### config.mk
export PLATFORM = asap7
export DESIGN_NAME = demux_1tom_pack
export DESIGN_NICKNAME = d
export VERILOG_FILES = /design/src/rtl/friscv_pack_pkg.sv /design/src/rtl/demux_1tom_slot_dec.sv /design/src/rtl/demux_1tom_pack.sv
export SDC_FILE = /design/constraint.sdc
export NUM_CORES = 1
export LEC_CHECK = 0
export BUFFER_PORTS_ARGS = -buffer_cell BUFx3_ASAP7_75t_R
export CORE_ASPECT_RATIO = 0.7
export CORE_UTILIZATION = 35
export CORNER = BC
export CTS_CLUSTER_DIAMETER = 5
export CTS_CLUSTER_SIZE = 20
export DETAILED_ROUTE_END_ITERATION = 10
export PLACE_DENSITY = 0.69
export SETUP_SLACK_MARGIN = 10.0
export SLEW_MARGIN = 25
export SYNTH_ARGS = -nofsm -noshare
export SYNTH_HDL_FRONTEND = slang
export SYNTH_SLANG_ARGS = --single-unit
### constraint.sdc
# times in ps, capacitances in fF
create_clock -name clk -period 170 [get_ports clk]
set_clock_uncertainty 10 [all_clocks]
set_input_delay 25.5 -clock clk [delete_from_list [all_inputs] [get_ports clk]]
set_output_delay 25.5 -clock clk [all_outputs]
set_load 5 [all_outputs]
### src/rtl/friscv_pack_pkg.sv
// friscv_pack_pkg: shared state encoding and count-width helper for the word packer.
package friscv_pack_pkg;

    typedef enum logic {
        FILL = 1'b0,
        HOLD = 1'b1
    } state_t;

    function automatic int count_w(input int m);
        return $clog2(m) + 1;
    endfunction

endpackage

### src/rtl/demux_1tom_slot_dec.sv
// demux_1tom_slot_dec: S-bit slot index to M-bit one-hot slot write enable.
module demux_1tom_slot_dec #(
    parameter int M = 4,
    parameter int S = 2
) (
    input  logic [S-1:0] idx,
    output logic [M-1:0] sel
);

    for (genvar k = 0; k < M; k++) begin : g_sel
        assign sel[k] = (idx == S'(k));
    end

endmodule

### src/rtl/demux_1tom_pack.sv
// demux_1tom_pack: packs N-bit words into an M-slot vector, valid/ready on both sides.
// Define DEMUX_1TOM_PACK_PASSTHRU_EN to accept a word in HOLD while the vector drains.
module demux_1tom_pack
    import friscv_pack_pkg::*;
#(
    parameter  int N = 8,
    parameter  int M = 4,
    parameter  int S = 2,
    localparam int W = M * N
) (
    input  logic         clk,
    input  logic         rst_n,
    input  logic         in_valid,
    output logic         in_ready,
    input  logic [N-1:0] in_data,
    input  logic         in_last,
    output logic         out_valid,
    input  logic         out_ready,
    output logic [W-1:0] out_data,
    output logic [S:0]   out_count
);

    state_t         state, state_nxt;
    logic [S-1:0]   idx;
    logic [M-1:0]   sel;
    logic [W-1:0]   data_nxt;
    logic           accept, drain, done;

    demux_1tom_slot_dec #(.M(M), .S(S)) u_dec (
        .idx (idx),
        .sel (sel)
    );

    assign accept = in_valid & in_ready;
    assign drain  = out_valid & out_ready;
    // idx is always 0 in HOLD, so a pass-through word completes only on in_last or M==1
    assign done   = in_last | (idx == S'(M - 1));

    always_ff @(posedge clk or negedge rst_n) begin
        if (!rst_n) begin
            state     <= FILL;
            idx       <= '0;
            out_data  <= '0;
            out_count <= '0;
        end else begin
            state    <= state_nxt;
            out_data <= data_nxt;
            if (accept) begin
                idx <= done ? '0 : idx + S'(1);
                if (done) out_count <= (S+1)'(idx) + (S+1)'(1);
            end
        end
    end

    always_comb begin
        state_nxt = (state == HOLD && !drain) ? HOLD : (accept && done) ? HOLD : FILL;
    end

    always_comb begin
        out_valid = (state == HOLD);
`ifdef DEMUX_1TOM_PACK_PASSTHRU_EN
        in_ready  = (state == FILL) | out_ready;
`else
        in_ready  = (state == FILL);
`endif
    end

    // draining clears the vector so unfilled slots of the next one read as zero
    always_comb begin
        data_nxt = drain ? '0 : out_data;
        for (int k = 0; k < M; k++)
            if (accept && sel[k]) data_nxt[N*k +: N] = in_data;
    end

endmodule

### asap7_excerpts/config.mk
# Some lines of asap7/config.mk
# A value set with ?= is a default, which the design's own settings replace.
export DONT_USE_CELLS          = *x1p*_ASAP7* *xp*_ASAP7*
export DONT_USE_CELLS          += SDF* ICG*
export IO_PLACER_H             ?= M4
export IO_PLACER_V             ?= M5
export PLACE_DENSITY ?= 0.60
export MIN_ROUTING_LAYER       ?= M2
export MIN_CLK_ROUTING_LAYER   ?= M4
export MAX_ROUTING_LAYER       ?= M7
### asap7_excerpts/tech.lef
# Some lines of asap7/lef/asap7_tech_1x_201209.lef
LAYER M2
  TYPE ROUTING ;
  DIRECTION HORIZONTAL ;
  WIDTH 0.018 ;
  PITCH 0.045 0.036 ;
END M2
LAYER M3
  TYPE ROUTING ;
  DIRECTION VERTICAL ;
  PITCH 0.036 ;
  WIDTH 0.018 ;
END M3
LAYER M4
  TYPE ROUTING ;
  DIRECTION HORIZONTAL ;
  PITCH 0.048 ;
  WIDTH 0.024 ;
END M4
LAYER M5
  TYPE ROUTING ;
  DIRECTION VERTICAL ;
  PITCH 0.048 ;
  WIDTH 0.024 ;
END M5
LAYER M6
  TYPE ROUTING ;
  DIRECTION HORIZONTAL ;
  PITCH 0.064 ;
  WIDTH 0.032 ;
END M6
LAYER M7
  TYPE ROUTING ;
  DIRECTION VERTICAL ;
  PITCH 0.064 ;
  WIDTH 0.032 ;
  TYPE ROUTING ;
  DIRECTION VERTICAL ;
END M7
# Some lines of asap7/lef/asap7sc7p5t_28_R_1x_220121a.lef
SITE asap7sc7p5t
  CLASS CORE ;
  SIZE 0.054 BY 0.270 ;
END asap7sc7p5t
### asap7_excerpts/setRC.tcl
# Some lines of asap7/setRC.tcl
# kohm/um and fF/um, for estimates until the routed wires are extracted.
set_layer_rc -layer M2 -resistance 4.62311E-02 -capacitance 1.84542E-01
set_layer_rc -layer M3 -resistance 3.63251E-02 -capacitance 1.53955E-01
set_layer_rc -layer M4 -resistance 2.03083E-02 -capacitance 1.89434E-01
set_layer_rc -layer M5 -resistance 1.93005E-02 -capacitance 1.71593E-01
set_layer_rc -layer M6 -resistance 1.18619E-02 -capacitance 1.76146E-01
set_layer_rc -layer M7 -resistance 1.25311E-02 -capacitance 1.47030E-01
set_wire_rc -signal -resistance 3.23151E-02 -capacitance 1.73323E-01
set_wire_rc -clock -resistance 5.13971E-02 -capacitance 1.44549E-01
### asap7_excerpts/cells.lib
/* Excerpt of the cell library that the flow read, with its values unchanged. It holds, for a
   selection of cell families, the type with the most instances after synthesis of the first run. It
   also covers part of the worst setup path after layout of the first run. Some of that path's arcs
   have their delay table, in full. Units and nominal conditions, the same in each file, are given
   once. Everything else is left out. */
/* asap7/lib/NLDM/asap7sc7p5t_INVBUF_RVT_FF_nldm_220122.lib.gz */
library (asap7sc7p5t_INVBUF_RVT_FF_nldm_211120) {
  delay_model : table_lookup;
  capacitive_load_unit (1,ff);
  leakage_power_unit : "1pW";
  time_unit : "1ps";
  voltage_unit : "1V";
  nom_temperature : 0;
  nom_voltage : 0.77;
  operating_conditions (PVT_0P77V_0C) {
    process : 1;
    temperature : 0;
    voltage : 0.77;
  }
  lu_table_template (delay_template_7x7_x1) {
    variable_1 : input_net_transition;
    variable_2 : total_output_net_capacitance;
  }
  cell (BUFx3_ASAP7_75t_R) {
    area : 0.08748;
    pin (Y) {
      direction : output;
      function : "A";
      max_capacitance : 92.16;
      timing () {
        related_pin : "A";
        timing_sense : positive_unate;
        timing_type : combinational;
        cell_fall (delay_template_7x7_x1) {
          index_1 ("5, 10, 20, 40, 80, 160, 320");
          index_2 ("1.44, 2.88, 5.76, 11.52, 23.04, 46.08, 92.16");
          values ( \
            "12.1753, 13.7857, 16.5021, 21.2998, 30.376, 48.2728, 83.9723", \
            "13.7892, 15.4008, 18.1104, 22.91, 31.9999, 49.9048, 85.5989", \
            "16.8735, 18.4813, 21.196, 26.0084, 35.091, 52.977, 88.6855", \
            "21.4569, 23.1935, 26.0286, 30.9357, 40.0614, 57.9568, 93.6266", \
            "27.9178, 29.7985, 32.795, 37.8172, 47.0131, 64.9496, 100.498", \
            "36.7644, 38.8452, 42.1467, 47.4446, 56.6964, 74.5096, 110.114", \
            "49.6091, 51.953, 55.6697, 61.3955, 71.0156, 88.8578, 124.479" \
          );
        }
      }
    }
    pin (A) {
      direction : input;
      capacitance : 0.693513;
    }
  }
  cell (BUFx6f_ASAP7_75t_R) {
    area : 0.1458;
    pin (Y) {
      direction : output;
      function : "A";
      max_capacitance : 184.32;
      timing () {
        related_pin : "A";
        timing_sense : positive_unate;
        timing_type : combinational;
        cell_fall (delay_template_7x7_x1) {
          index_1 ("5, 10, 20, 40, 80, 160, 320");
          index_2 ("2.88, 5.76, 11.52, 23.04, 46.08, 92.16, 184.32");
          values ( \
            "11.6621, 13.293, 16.0337, 20.8956, 30.1405, 48.369, 84.7359", \
            "13.3651, 14.9841, 17.745, 22.5971, 31.841, 50.0699, 86.4332", \
            "16.4406, 18.0847, 20.795, 25.6444, 34.9128, 53.1437, 89.5148", \
            "20.8547, 22.59, 25.426, 30.38, 39.6808, 57.9089, 94.2168", \
            "27.0463, 28.9333, 31.9833, 37.1106, 46.4456, 64.7215, 101.006", \
            "35.7222, 37.8226, 41.1084, 46.4533, 55.8543, 74.0139, 110.301", \
            "48.2373, 50.5824, 54.2681, 60.1279, 69.7688, 87.9994, 124.265" \
          );
        }
      }
    }
    pin (A) {
      direction : input;
      capacitance : 1.33316;
    }
  }
  cell (INVx1_ASAP7_75t_R) {
    area : 0.04374;
    leakage_power () {
      value : 32.6162;
    }
    pin (Y) {
      direction : output;
      function : "!A";
      max_capacitance : 46.08;
    }
    pin (A) {
      direction : input;
      capacitance : 0.683716;
    }
  }
}
/* asap7/lib/NLDM/asap7sc7p5t_OA_RVT_FF_nldm_211120.lib.gz */
library (asap7sc7p5t_OA_RVT_FF_nldm_211120) {
  cell (OA21x2_ASAP7_75t_R) {
    area : 0.10206;
    leakage_power () {
      value : 118.393;
    }
    pin (Y) {
      direction : output;
      function : "(A1 * B) + (A2 * B)";
      max_capacitance : 92.16;
    }
    pin (A1) {
      direction : input;
      capacitance : 0.618357;
    }
    pin (A2) {
      direction : input;
      capacitance : 0.64849;
    }
    pin (B) {
      direction : input;
      capacitance : 0.636321;
    }
  }
}
/* asap7/lib/NLDM/asap7sc7p5t_SEQ_RVT_FF_nldm_220123.lib */
library (asap7sc7p5t_SEQ_RVT_FF_nldm_220123) {
  lu_table_template (delay_template_7x7) {
    variable_1 : input_net_transition;
    variable_2 : total_output_net_capacitance;
  }
  cell (DFFASRHQNx1_ASAP7_75t_R) {
    area : 0.37908;
    leakage_power () {
      value : 190.671;
    }
    pin (QN) {
      direction : output;
      function : "IQN";
      max_capacitance : 46.08;
      timing () {
        related_pin : "CLK";
        timing_sense : non_unate;
        timing_type : rising_edge;
        cell_fall (delay_template_7x7) {
          index_1 ("5, 10, 20, 40, 80, 160, 320");
          index_2 ("0.72, 1.44, 2.88, 5.76, 11.52, 23.04, 46.08");
          values ( \
            "36.5224, 40.4407, 46.7566, 56.3899, 71.9257, 99.6584, 153.253", \
            "38.0546, 41.9779, 48.2945, 57.9249, 73.4601, 101.169, 154.744", \
            "40.8568, 44.7739, 51.0991, 60.73, 76.2625, 103.966, 157.508", \
            "45.0069, 48.9207, 55.2367, 64.8754, 80.4174, 108.155, 161.747", \
            "50.5199, 54.4289, 60.7485, 70.3828, 85.9414, 113.695, 167.257", \
            "57.7569, 61.6462, 67.9493, 77.5765, 93.1119, 120.851, 174.49", \
            "66.8251, 70.6945, 76.9778, 86.5942, 102.135, 129.85, 183.41" \
          );
        }
      }
    }
    pin (CLK) {
      direction : input;
      capacitance : 0.503152;
    }
    pin (D) {
      direction : input;
      capacitance : 0.623429;
    }
    pin (RESETN) {
      direction : input;
      capacitance : 0.802909;
    }
    pin (SETN) {
      direction : input;
      capacitance : 1.16446;
    }
    ff (IQN,IQNN) {
      clear : "!SETN";
      clocked_on : "CLK";
      next_state : "!D";
      preset : "!RESETN";
    }
  }
}
After elaboration in Yosys (flattened, before gate mapping):

Index checks and enable logic that the tools add are counted.

* output and inout port bits: 37
* bits in read-only memories: 0
* memory bits (writable): 0
* latch bits: 0
* register bits after elaboration: 38
* word-level logic and storage cells: 37
* memories kept: 0
* bits of input ports: 13

* mux-type cells: 8
* multiply operators: 0
* shift-type cells: 0
* bitwise logic cells: 4
* magnitude comparators: 0
* add/sub/neg operators: 2
* divide/modulo/power cells: 0
* eq/ne operators: 3
* reductions and logical operators: 13

Operator list (count)
* $mux W32: 1
* $mux W8: 4
* $reduce_bool A2 Y1: 4
* $logic_and A1 B1 Y1: 6
* $eq A2 B2 Y1 const B: 2
* $add A2 B1 Y3 const B: 1
* $add A2 B1 Y2 const B: 1
* $and A1 B1 Y1: 2
* $eq A2 B1 Y1 const B: 1
* $logic_not A2 Y1: 1
* $mux W1: 2
* $mux W2: 1
* $reduce_and A2 Y1: 1
* $logic_not A1 Y1: 1
* $not A1 Y1: 1
* $or A1 B1 Y1: 1

Depth between registers and ports, before layout:

Gate-level depths: netlist of the first run.

* depth after elaboration: 5
* depth in mapped cells: 6
* gate-level depth less buffers: 3

Modules after synthesis:

From an unflattened synthesis of the first run, not the netlist that was laid out.

* cell total of the unflattened synthesis: 236
* area, all modules: 32.805 um2

Modules (own cells, without submodules)
* demux_1tom_pack: sequential area each 14.405 um2, times used 1, cells an instance 231, area each 32.338 um2
* demux_1tom_slot_dec: sequential area each 0.000 um2, times used 1, cells an instance 5, area each 0.467 um2

Worst setup path before layout of the first run:

OpenSTA, ideal clock, no wires.

* path kind: register -> register
* start point: register state (netlist: out_valid)
* end point: register out_data[16]
* setup time: 14.7 ps
* arrival time: 151.5 ps
* buffers on the path: 1
* data required time: 145.3 ps
* stages on the path, launching flop included: 5
* period minus slack after synthesis: 176.2 ps
* path slack: -6.2 ps
* cells stage by stage: DFFASRHQNx1 -> BUFx4f -> NAND3x1 -> NOR2x1 -> OA21x2

* word-level cells in the longest chain between the ends: 4
* elaborated cells between the ends (all ways): 6
* those cells by class: 1 x mux; 3 x bitwise; 2 x reduce/logical

Ends and longest elaborated chain
* start, declared: line demux_1tom_pack.sv:23 `state_t state, state_nxt;`
* start signal, assigned: line demux_1tom_pack.sv:46 `state <= state_nxt;`
* $not A1 Y1: line demux_1tom_pack.sv:64 `in_ready = (state == FILL);`
* $and A1 B1 Y1: line demux_1tom_pack.sv:34 `assign accept = in_valid & in_ready;`
* $logic_and A1 B1 Y1: line demux_1tom_pack.sv:72 `if (accept && sel[k]) data_nxt[N*k +: N] = in_data;`
* $mux W8 / $reduce_bool A2 Y1 (equally long branches)
* end signal, assigned: line demux_1tom_pack.sv:47 `out_data <= data_nxt;`
* end, declared: line demux_1tom_pack.sv:19 `output logic [W-1:0] out_data,`

Several ways; a longest one is shown, not always the timed one.
A chain may end at the register's enable or synchronous reset.

Final worst setup path of the first run:

* start point: register state (netlist: out_valid)
* end point: output in_ready

* word-level cells in the longest chain between the ends: 1

Ends and longest elaborated chain
* $not A1 Y1: line demux_1tom_pack.sv:64
* end, declared: line demux_1tom_pack.sv:14 `output logic in_ready,`

Every way passes these cells.

Cells and area after synthesis of the first run, for the excerpt's cell types:

Cells by type
* DFFASRHQNx1: count 38, total area 14.405 um2
* INVx1: count 38, total area 1.662 um2
* OA21x2: count 34, total area 3.470 um2
* BUFx3: count 4, total area 0.350 um2
* BUFx6f: count 2, total area 0.292 um2
* types not in the excerpt (20): count 84, total area 8.646 um2
* total: count 200, total area 28.825 um2

Worst setup path after layout of the first run, arc by arc:

Loads are pin plus wire capacitance. Wire resistance can move a delay away from a plain table lookup.

* path kind: register -> output
* launch clock arrival: 41.4 ps

Arcs
* DFFASRHQNx1: arc CLK -> QN, edges rise -> fall, wire delay to the input 0.0 ps, input slew 17.8 ps, fanout 2, load 2.19 fF, arc delay 47.4 ps, output arrival 88.8 ps
* BUFx3: arc A -> Y, edges fall -> fall, wire delay to the input 0.2 ps, input slew 23.7 ps, fanout 3, load 2.82 fF, arc delay 19.2 ps, output arrival 108.2 ps
* BUFx6f: arc A -> Y, edges fall -> fall, wire delay to the input 0.2 ps, input slew 8.6 ps, fanout 4, load 4.95 fF, arc delay 13.9 ps, output arrival 122.2 ps
* BUFx6f: arc A -> Y, edges fall -> fall, wire delay to the input 0.7 ps, input slew 8.2 ps, fanout 1, load 5.24 fF, arc delay 13.8 ps, output arrival 136.8 ps

* arrival time: 137.3 ps
* data required time: 134.5 ps
* path slack: -2.8 ps

==> metrics, run 1 <==
status=complete, but fails checks; violated checks=setup timing; iteration-0 DRC count of the detailed router=76; required time at the endpoint of the critical path=135 ps; number of distinct library cells after synthesis=25; number of nets in the layout=337; post-route fraction of the period consumed by the critical path=101.7%; count of final max-slew check failures=0; starting density of the core=36.61%; static leakage power=20.81 nW; PnR worst setup slack=-2.846 ps; via count=2380; cell area reported after detailed placement=36.09 sq um; detailed-routed wire length on M4=74 microns; share of async-settable or async-resettable flops after synthesis=100.0%; post-synthesis sequential element count=38; DRC=0; WL M2=302 microns; later-pin clock latency in the skew report=41 ps; share of Yosys cell area claimed by the top area cell type=49.97%; number of global-route vias before repair=2142; overall die width=12.85 microns; clock buffers created by TritonCTS=5; share of cells above drive strength 1=45.54%; CTS tree=built; unrepaired setup endpoints after global routing=yes; Post-Synthesis Cell Area=28.83 sq um; final critical delay including setup and external delays=172.8 ps; fmax=5.785 GHz; mean post-synth cell area=0.1441 sq um; Post-synth top flop=DFFASRHQNx1_ASAP7_75t_R; overall die area=123.2 sq um; largest cells by area after synthesis=DFFASRHQNx1_ASAP7_75t_R (50%), OA21x2_ASAP7_75t_R (12%), AO21x1_ASAP7_75t_R (6.7%), INVx1_ASAP7_75t_R (5.8%), AOI211x1_ASAP7_75t_R (4.9%); Tightest Pin Transition=96.50 ps; synth cell count leaders=DFFASRHQNx1_ASAP7_75t_R (38), INVx1_ASAP7_75t_R (38), OA21x2_ASAP7_75t_R (34), AO21x1_ASAP7_75t_R (22), AND3x1_ASAP7_75t_R (10); HPWL after DPL=480.5 microns; register area share after synthesis=49.97%; number of cells in the design after placement=335; Tightest Hold Check Type=input port to flop; ratio of total power to cell area=46830 nW/um^2; biggest area consumer among synthesized cells=DFFASRHQNx1_ASAP7_75t_R; Area Overhead vs Synth=40.77%; amount of wire on M3 after detailed routing=325 microns; flip-flop and latch area=14.41 sq um; Clock Pin Slew Worst Setup and Hold Paths=18 ps; Maximum Capacitance Violations=0; Vias per Instance=6.280; relative max-transition margin=69.84%; buffers added on ports=49; Inserted Diodes=0; detail-routed net length per standard cell=1.910 microns; core box area=78.73 sq um; multi-input combinational cell area=12.04 sq um; first-pass GRT wire length=1.084 mm; number of failing setup endpoints in the final timing report=3; category of the most critical setup path=flop to output pin; number of standard cells in the layout, taps in and fillers out=379; highest net fanout along the worst path=4; post-route standard cell area excluding fillers=40.58 sq um; instance count of the mapped netlist=200; number of nets with antenna violations after routing=0; wire length after detailed routing=724 microns; GRT Total Usage=7.053%; worst vdd rail ir drop=14030 uV; total number of placement rows=27; detailed-routing iteration count for the pre-antenna-repair pass=3; Die Ht=9.592 microns; Clock Sinks=38; grt total ovfl=0; Clock Tree Buf Depth=2; H-tree level count=2; filler cell count in the final layout=412; largest net degree at the start of global routing=30; Arr. time, crit path=137 ps; buffer type at the clock tree root=BUFx4_ASAP7_75t_R; CP Capture Type=output pin; post-layout total power=1.900 mW; total of warnings raised by yosys=1; I/O pin count=50; GPL Wtd Cong=0.5335; Worst setup SP type=flop; count of final hold-check violations=0
## final cells by class
cell class	instances	area share [%]
sequential	38	35.50
tie	38	4.096
multi-input combinational	110	29.68
clock inverter	1	0.1797
clock buffer	7	1.617
inverter	39	4.492
tap	54	3.881
timing repair buffer	92	20.55
## worst max-delay path: stages (launching register included)
cell	delay (ps)
DFFASRHQNx1_ASAP7_75t_R	47
BUFx3_ASAP7_75t_R	19
BUFx6f_ASAP7_75t_R	14
BUFx6f_ASAP7_75t_R	14
## logic make-up after synthesis
kind of cell    count (synthesis)  share of synthesized area [%]
buf+inv                        54                          11.43
other cells                     1                         0.1517
compound gates                 73                          27.42
flops                          38                          49.97
simple gates                   34                          11.03
## per-layer routing
layer | global-route usage, % | vias up | part of all wire, %
M1 | - | 880 | -
M2 | 17.66 | 1307 | 42
M3 | 12.79 | 158 | 45
M4 | 2.171 | 35 | 10
M5 | 1.920 | 0 | 3.0
M6 | 0 | 0 | 0
M7 | 0 | - | 0
## through the flow
| step | setup slack, ps | utilization, % | hold slack [ps] | TNS [ps] |
|---|---|---|---|---|
| 2_1_floorplan | 5.956 | - | -1.404 | 0 |
| 3_3_place_gp | 9.699 | 45.83 | 25.83 | 0 |
| 4_1_cts | -3.288 | 49.15 | 0.9699 | -3.288 |
| 5_1_grt | -5.669 | 51.54 | 0.4637 | -31.97 |
| 3_5_place_dp | 6.017 | 45.83 | 25.68 | 0 |
| 6_report | -2.846 | 51.54 | 0.9742 | -3.984 |
## power breakdown
| part | leakage (nW) | internal [mW] | switching, mW | total [mW] |
|---|---|---|---|---|
| registers | 4.11 | 0.478 | 0.0602 | 0.538 |
| logic | 16.2 | 0.541 | 0.620 | 1.16 |
| clock network | 0.516 | 0.0886 | 0.112 | 0.201 |
| total | 20.8 | 1.11 | 0.793 | 1.90 |
## cells in the final DEF (no fill, tap or decap), types with 5 or more instances in the layout
master                    n
AND3x1_ASAP7_75t_R        9
AND4x1_ASAP7_75t_R        9
AO21x1_ASAP7_75t_R       22
AOI211x1_ASAP7_75t_R      8
BUFx2_ASAP7_75t_R        18
BUFx3_ASAP7_75t_R        69
BUFx4_ASAP7_75t_R         5
BUFx6f_ASAP7_75t_R        6
DFFASRHQNx1_ASAP7_75t_R  38
INVx1_ASAP7_75t_R        37
OA21x2_ASAP7_75t_R       34
OR3x1_ASAP7_75t_R         9
TIEHIx1_ASAP7_75t_R      38
## sequential cells by signal, summed over array words and instances (netlist names)
signal,count
idx,2
out_count,3
out_data,32
out_valid,1
## what timing repair did
| item | in CTS | in global routing |
|---|---|---|
| gates cloned | 1 | 3 |
| setup buffers | 4 | 12 |
| endpoints found under the hold margin | 64 | 2 |
| gates resized for setup | 12 | 7 |
| hold buffers | 14 | 2 |
| setup endpoints to repair | 19 | 40 |
| pin swaps | 9 | 12 |
## worst paths after layout
kind	startpoint	endpoint	slack, ps	cells after the start
setup / recovery	out_valid	in_ready	-3	3
hold / removal	in_data[2]	out_data[2]	1	3
setup reg to reg	out_valid	out_data[15]	-0.6	4
hold reg to reg	out_count[2]	out_count[2]	29	1
max in group asynchronous	rst_n	out_valid	84	5
min in group asynchronous	rst_n	out_data[12]	3	4
Note: power is estimated with default switching activity, not from simulation.
==> run 2, diff against run 1 <==
GPL_TIMING_DRIVEN = 0   (was not set)
==> metrics, run 2 (synthesized netlist as in run 1, its figures left out) <==
later-pin clock latency in the skew report=41 ps (about the same); register with the most flip-flops=out_data; worst-case hold path end point=out_data[1]; worst reg-to-reg path cell count=6 (+2); critical path's top delay family=buffers and inverters; final critical delay including setup and external delays=167.0 ps (-5.820 ps); count of final hold-check violations=0 (unchanged); slowest cell on the critical path=DFFASRHQNx1_ASAP7_75t_R; number of failing setup endpoints in the final timing report=0 (-3); Tightest Pin Transition=76.78 ps (-19.72 ps); fraction of power consumed by combinational cells=60.4% (-0.7 points); clock buffers created by TritonCTS=5 (unchanged); total number of placement rows=27 (unchanged); most common cell after layout, fill and taps aside=BUFx3_ASAP7_75t_R; overall die area=123.2 sq um (unchanged); ratio of total power to cell area=46410 nW/um^2 (-0.90%); Reg power frac=28.7% (+0.4 points); GRT Total Usage=6.960% (-0.093 points); DRC=0 (unchanged); starting density of the core=36.61% (unchanged); Area Overhead vs Synth=38.49%; category of the most critical setup path=flop to flop; Post-Route Setup TNS=0 ps (+3.984 ps); detailed-routed wire length on M4=76 microns (+2.7%); buffer type at the clock tree root=BUFx4_ASAP7_75t_R; Inserted Diodes=0 (unchanged); Tightest Hold Check Type=input port to flop; wire length after detailed routing=683 microns (-5.7%); Worst R2R End=out_data[15]; CTS tree=built; grt total ovfl=0 (unchanged); final worst hold slack=1.610 ps (+0.6363 ps); uppermost layer routed=M5; setup slack on the worst flop-to-flop path=3 ps (+4 ps); via count=2315 (-2.7%); post-route fraction of the period consumed by the critical path=98.25% (-3.4 points); Worst setup SP type=flop; Clock Tree Buf Depth=2 (unchanged); switching part of the total=41.17% (-0.56 points); Arr. time, crit path=185 ps (+48 ps); Die Ht=9.592 microns (unchanged); buffers added on ports=48 (-2.0%); HPWL after DPL=481.8 microns (+0.27%); worst slack, placed=4.606 ps (-1.411 ps); Vias per Instance=6.257 (-0.37%); unrepaired setup endpoints after global routing=yes; GPL Wtd Cong=0.5354 (+0.36%); fmax=5.987 GHz (+3.5%); number of nets in the layout=330 (-2.1%); Largest register FFs=32 (unchanged); top library cells by usage in the layout, fill and taps aside=BUFx3_ASAP7_75t_R (57), INVx1_ASAP7_75t_R (38), DFFASRHQNx1_ASAP7_75t_R (38), TIEHIx1_ASAP7_75t_R (38), OA21x2_ASAP7_75t_R (34); required time at the endpoint of the critical path=188 ps (+54 ps); I/O pin count=50 (unchanged); first-pass GRT wire length=1.074 mm (-0.92%); power share of the clock group=10.9% (+0.3 points); worst stage delay on the critical path=49 ps (+2 ps); core box area=78.73 sq um (unchanged); largest net degree at the start of global routing=24 (-20%); amount of wire on M3 after detailed routing=293 microns (-9.8%); Clock Pin Slew Worst Setup and Hold Paths=16 ps (-2 ps); highest net fanout along the worst path=9 (+5); overall die width=12.85 microns (unchanged); iteration-0 DRC count of the detailed router=59 (-22%); CP Capture Type=flop; Regs by FF count=out_data x32, out_count x3, idx x2; PnR worst setup slack=2.974 ps (+5.820 ps); Maximum Capacitance Violations=0 (unchanged); number of nets with antenna violations after routing=0 (unchanged); dominant cell type by count on the critical path=BUFx6f_ASAP7_75t_R; filler cell count in the final layout=445 (+8.0%); Clock Sinks=38 (unchanged); switching power summed over all nets=0.7627 mW (-3.8%); detailed-routing iteration count for the pre-antenna-repair pass=3 (unchanged); relative max-transition margin=76.01% (+6.2 points); static leakage power=20.73 nW (-0.37%); Buf/Inv on CP=3 (unchanged); worst vdd rail ir drop=15380 uV (+9.6%); cell breakdown of the critical path=BUFx6f > BUFx6f > NAND2x2 > OR3x1 > BUFx6f > AO21x1; reg-to-reg startpoint=out_valid; share of cells above drive strength 1=43.35% (-2.2 points); number of global-route vias before repair=2140 (-0.093%); detail-routed net length per standard cell=1.846 microns (-3.4%); origin of the worst min-delay path=in_data[1]; status=completed; Int Power=1.090 mW (-1.6%); number of cells in the design after placement=339 (+1.2%); count of final max-slew check failures=0 (unchanged); WL M2=286 microns (-5.3%); number of standard cells in the layout, taps in and fillers out=370 (-2.4%); depth of the worst hold-timing path=3 (unchanged); H-tree level count=2 (unchanged)
run 2: final cells by class:
type / count / area, sq um / area share, %
sequential: 38 / 14.41 / 36.08
multi-input combinational: 108 / 11.53 / 28.89
timing repair buffer: 72 / 6.430 / 16.11
buffer: 15 / 1.852 / 4.638
inverter: 39 / 1.779 / 4.456
tie: 38 / 1.662 / 4.164
tap: 54 / 1.575 / 3.944
clock buffer: 6 / 0.6853 / 1.717
run 2: timing repair:
item / in CTS / in global routing
setup buffers: 6 / 2
gates cloned: 1 / 1
gates resized for setup: 10 / 9
hold buffers: 15 / 0
endpoints found under the hold margin: 61 / 0
pin swaps: 2 / 8
setup endpoints to repair: 19 / 36
run 2: power by group through the flow:
stage	clock network (mW)	logic, mW	registers, mW
floorplan	0	0.752	0.543
global placement	0	1.02	0.544
detailed placement	0	1.03	0.545
CTS	0.204	1.10	0.533
global route	0.212	1.16	0.538
finish	0.203	1.12	0.532
run 2: per-layer routing:
| layer | GRT usage (%) | vias to the layer above |
|---|---|---|
| M1 | - | 861 |
| M4 | 2.463 | 33 |
| M6 | 0 | 0 |
| M3 | 12.07 | 146 |
| M5 | 2.130 | 0 |
| M2 | 17.58 | 1275 |
| M7 | 0 | - |
run 2: worst max path at each step:
stage,slack (ps),from,end,cells past startpoint
floorplan,6,out_valid,idx[1],5
global placement,6,idx[1],out_data[19],4
detailed placement,5,idx[1],out_data[23],4
CTS,6,out_valid,out_valid,3
global route,1,out_valid,out_data[9],6
finish,3,out_valid,out_data[15],6
run 2: worst reg2reg max path: stages (launching register included):
cell and delay [ps]:
DFFASRHQNx1_ASAP7_75t_R 49, BUFx6f_ASAP7_75t_R 20, BUFx6f_ASAP7_75t_R 17, NAND2x2_ASAP7_75t_R 12, OR3x1_ASAP7_75t_R 15, BUFx6f_ASAP7_75t_R 16, AO21x1_ASAP7_75t_R 16
run 2: metrics by stage:
stage | area [sq um] | util, % | power [mW]
floorplan | 30.84 | - | 1.294
global placement | 36.61 | 46.50 | 1.568
detailed placement | 36.61 | 46.50 | 1.575
CTS | 39.38 | 50.02 | 1.834
global route | 39.92 | 50.70 | 1.910
finish | 39.92 | 50.70 | 1.853
==> run 3, diff against run 2 <==
BUFFER_PORTS_ARGS = not set   (was -buffer_cell BUFx3_ASAP7_75t_R)
DONT_BUFFER_PORTS = 1   (was not set)
PLACE_DENSITY = 0.63   (was 0.69)
SLEW_MARGIN = 10   (was 25)
==> metrics, run 3 (synthesized netlist as in run 1, its figures left out) <==
total number of placement rows=27 (unchanged); Die Ht=9.592 microns (unchanged); starting density of the core=36.61% (unchanged); Post-Route Setup TNS=-387.5 ps (-387.5 ps); HPWL after DPL=476.5 microns (-1.1%); highest net fanout along the worst path=8 (-1); Clock Tree Buf Depth=2 (unchanged); reg-to-reg startpoint=out_valid; category of the most critical setup path=flop to flop; later-pin clock latency in the skew report=42 ps (about the same); CP Capture Type=flop; clock buffers created by TritonCTS=5 (unchanged); multi-input combinational cell area=11.71 sq um (+1.5%); number of failing setup endpoints in the final timing report=34 (+34); GRT Total Usage=7.177% (+0.22 points); worst vdd rail ir drop=13670 uV (-11%); grt total ovfl=0 (unchanged); buffer type at the clock tree root=BUFx4_ASAP7_75t_R; worst reg-to-reg path cell count=5 (-1); Clock Sinks=38 (unchanged); Clock Pin Slew Worst Setup and Hold Paths=19 ps (+3 ps); Tightest Pin Transition=137.2 ps (+60.41 ps); Worst setup SP type=flop; Area Overhead vs Synth=26.50%; number of nets in the layout=288 (-13%); post-layout total power=1.705 mW (-7.9%); largest net degree at the start of global routing=39 (+63%); number of nets with antenna violations after routing=0 (unchanged); buffers added on ports=0 (-100%); flip-flop and latch area=14.41 sq um (unchanged); Largest register FFs=32 (unchanged); PnR worst setup slack=-17.96 ps (-20.93 ps); status=complete, but fails checks; count of final hold-check violations=1 (+1); H-tree level count=2 (unchanged); GPL Wtd Cong=0.5181 (-3.2%); filler cell count in the final layout=403 (-9.4%); CTS tree=built; overall die area=123.2 sq um (unchanged); register with the most flip-flops=out_data; final worst hold slack=-0.1497 ps (-1.760 ps); via count=2187 (-5.5%); unrepaired setup endpoints after global routing=yes; share of cells above drive strength 1=35.14% (-8.2 points); required time at the endpoint of the critical path=189 ps (about the same); Arr. time, crit path=207 ps (+21 ps); number of global-route vias before repair=2004 (-6.4%); fmax=5.320 GHz (-11%); Worst R2R End=out_data[21]; detailed-routing iteration count for the pre-antenna-repair pass=3 (unchanged); iteration-0 DRC count of the detailed router=36 (-39%); first-pass GRT wire length=1.094 mm (+1.9%); Tightest Hold Check Type=input port to asynchronous set/reset pin; setup slack on the worst flop-to-flop path=-18 ps (-21 ps); Vias per Instance=6.627 (+5.9%); wire length after detailed routing=704 microns (+3.1%); worst slack, placed=-4.414 ps (-9.021 ps); Regs by FF count=out_data x32, out_count x3, idx x2; DRC=0 (unchanged); core box area=78.73 sq um (unchanged); count of final max-slew check failures=0 (unchanged); Inserted Diodes=0 (unchanged); I/O pin count=50 (unchanged); final critical delay including setup and external delays=188.0 ps (+20.93 ps); detail-routed net length per standard cell=2.133 microns (+16%); post-route fraction of the period consumed by the critical path=110.6% (+12 points); ratio of total power to cell area=46770 nW/um^2 (+0.78%); top library cells by usage in the layout, fill and taps aside=INVx1_ASAP7_75t_R (38), DFFASRHQNx1_ASAP7_75t_R (38), TIEHIx1_ASAP7_75t_R (38); static leakage power=17.50 nW (-16%); overall die width=12.85 microns (unchanged); relative max-transition margin=57.13% (-19 points); Maximum Capacitance Violations=0 (unchanged); violated checks=hold timing, setup timing
==> run 3: how the worst max path moves through the flow <==
stage | start | to | slack, ps | depth (start not counted)
finish | out_valid | out_data[21] | -18 | 5
detailed placement | out_valid | out_valid | -4 | 3
CTS | out_valid | out_data[14] | -15 | 6
floorplan | out_valid | idx[1] | 6 | 5
global route | out_valid | out_data[21] | -20 | 5
global placement | out_valid | out_valid | -5 | 3
==> run 3: metal layers <==
layer  vias to the layer above  wire [microns]  global-route usage (%)
M1                         782               -                       -
M2                        1226             287                   17.38
M3                         146             293                   12.51
M4                          33              91                   3.435
M5                           0              31                   2.025
M6                           0               0                       0
M7                           -               0                       0
==> run 3: critical path, stage by stage, from the launching register on <==
cell                     delay, ps
DFFASRHQNx1_ASAP7_75t_R         67
BUFx6f_ASAP7_75t_R              26
BUFx6f_ASAP7_75t_R              17
NAND3x1_ASAP7_75t_R             21
OR3x1_ASAP7_75t_R               15
OA21x2_ASAP7_75t_R              16
==> run 3: area by class of cell <==
| class | count | area share (%) |
|---|---|---|
| buffer | 15 | 5.238 |
| clock buffer | 7 | 2.519 |
| clock inverter | 1 | 0.2399 |
| inverter | 39 | 4.878 |
| multi-input combinational | 109 | 32.11 |
| sequential | 38 | 39.50 |
| tap | 54 | 4.318 |
| tie | 38 | 4.558 |
| timing repair buffer | 29 | 6.637 |
==> run 3: stage by stage <==
stage	std cells	cell area [sq um]	utilization (%)
finish	330	36.46	46.31
global route	330	36.46	46.31
CTS	326	36.01	45.74
detailed placement	291	32.41	41.17
global placement	291	32.41	41.17
floorplan	237	30.84	-
==> run 3: repair_timing <==
action,CTS,global route
endpoints found under the hold margin,76,5
endpoints found under the setup margin,38,39
setup buffers,4,0
resized for setup,16,2
pin swaps,6,3
cloned,2,2
hold buffers,21,2
==> run 3: power breakdown <==
part / switching [mW] / internal [mW]
Combinational: 0.561 / 0.343
Sequential: 0.0631 / 0.477
Clock: 0.120 / 0.140
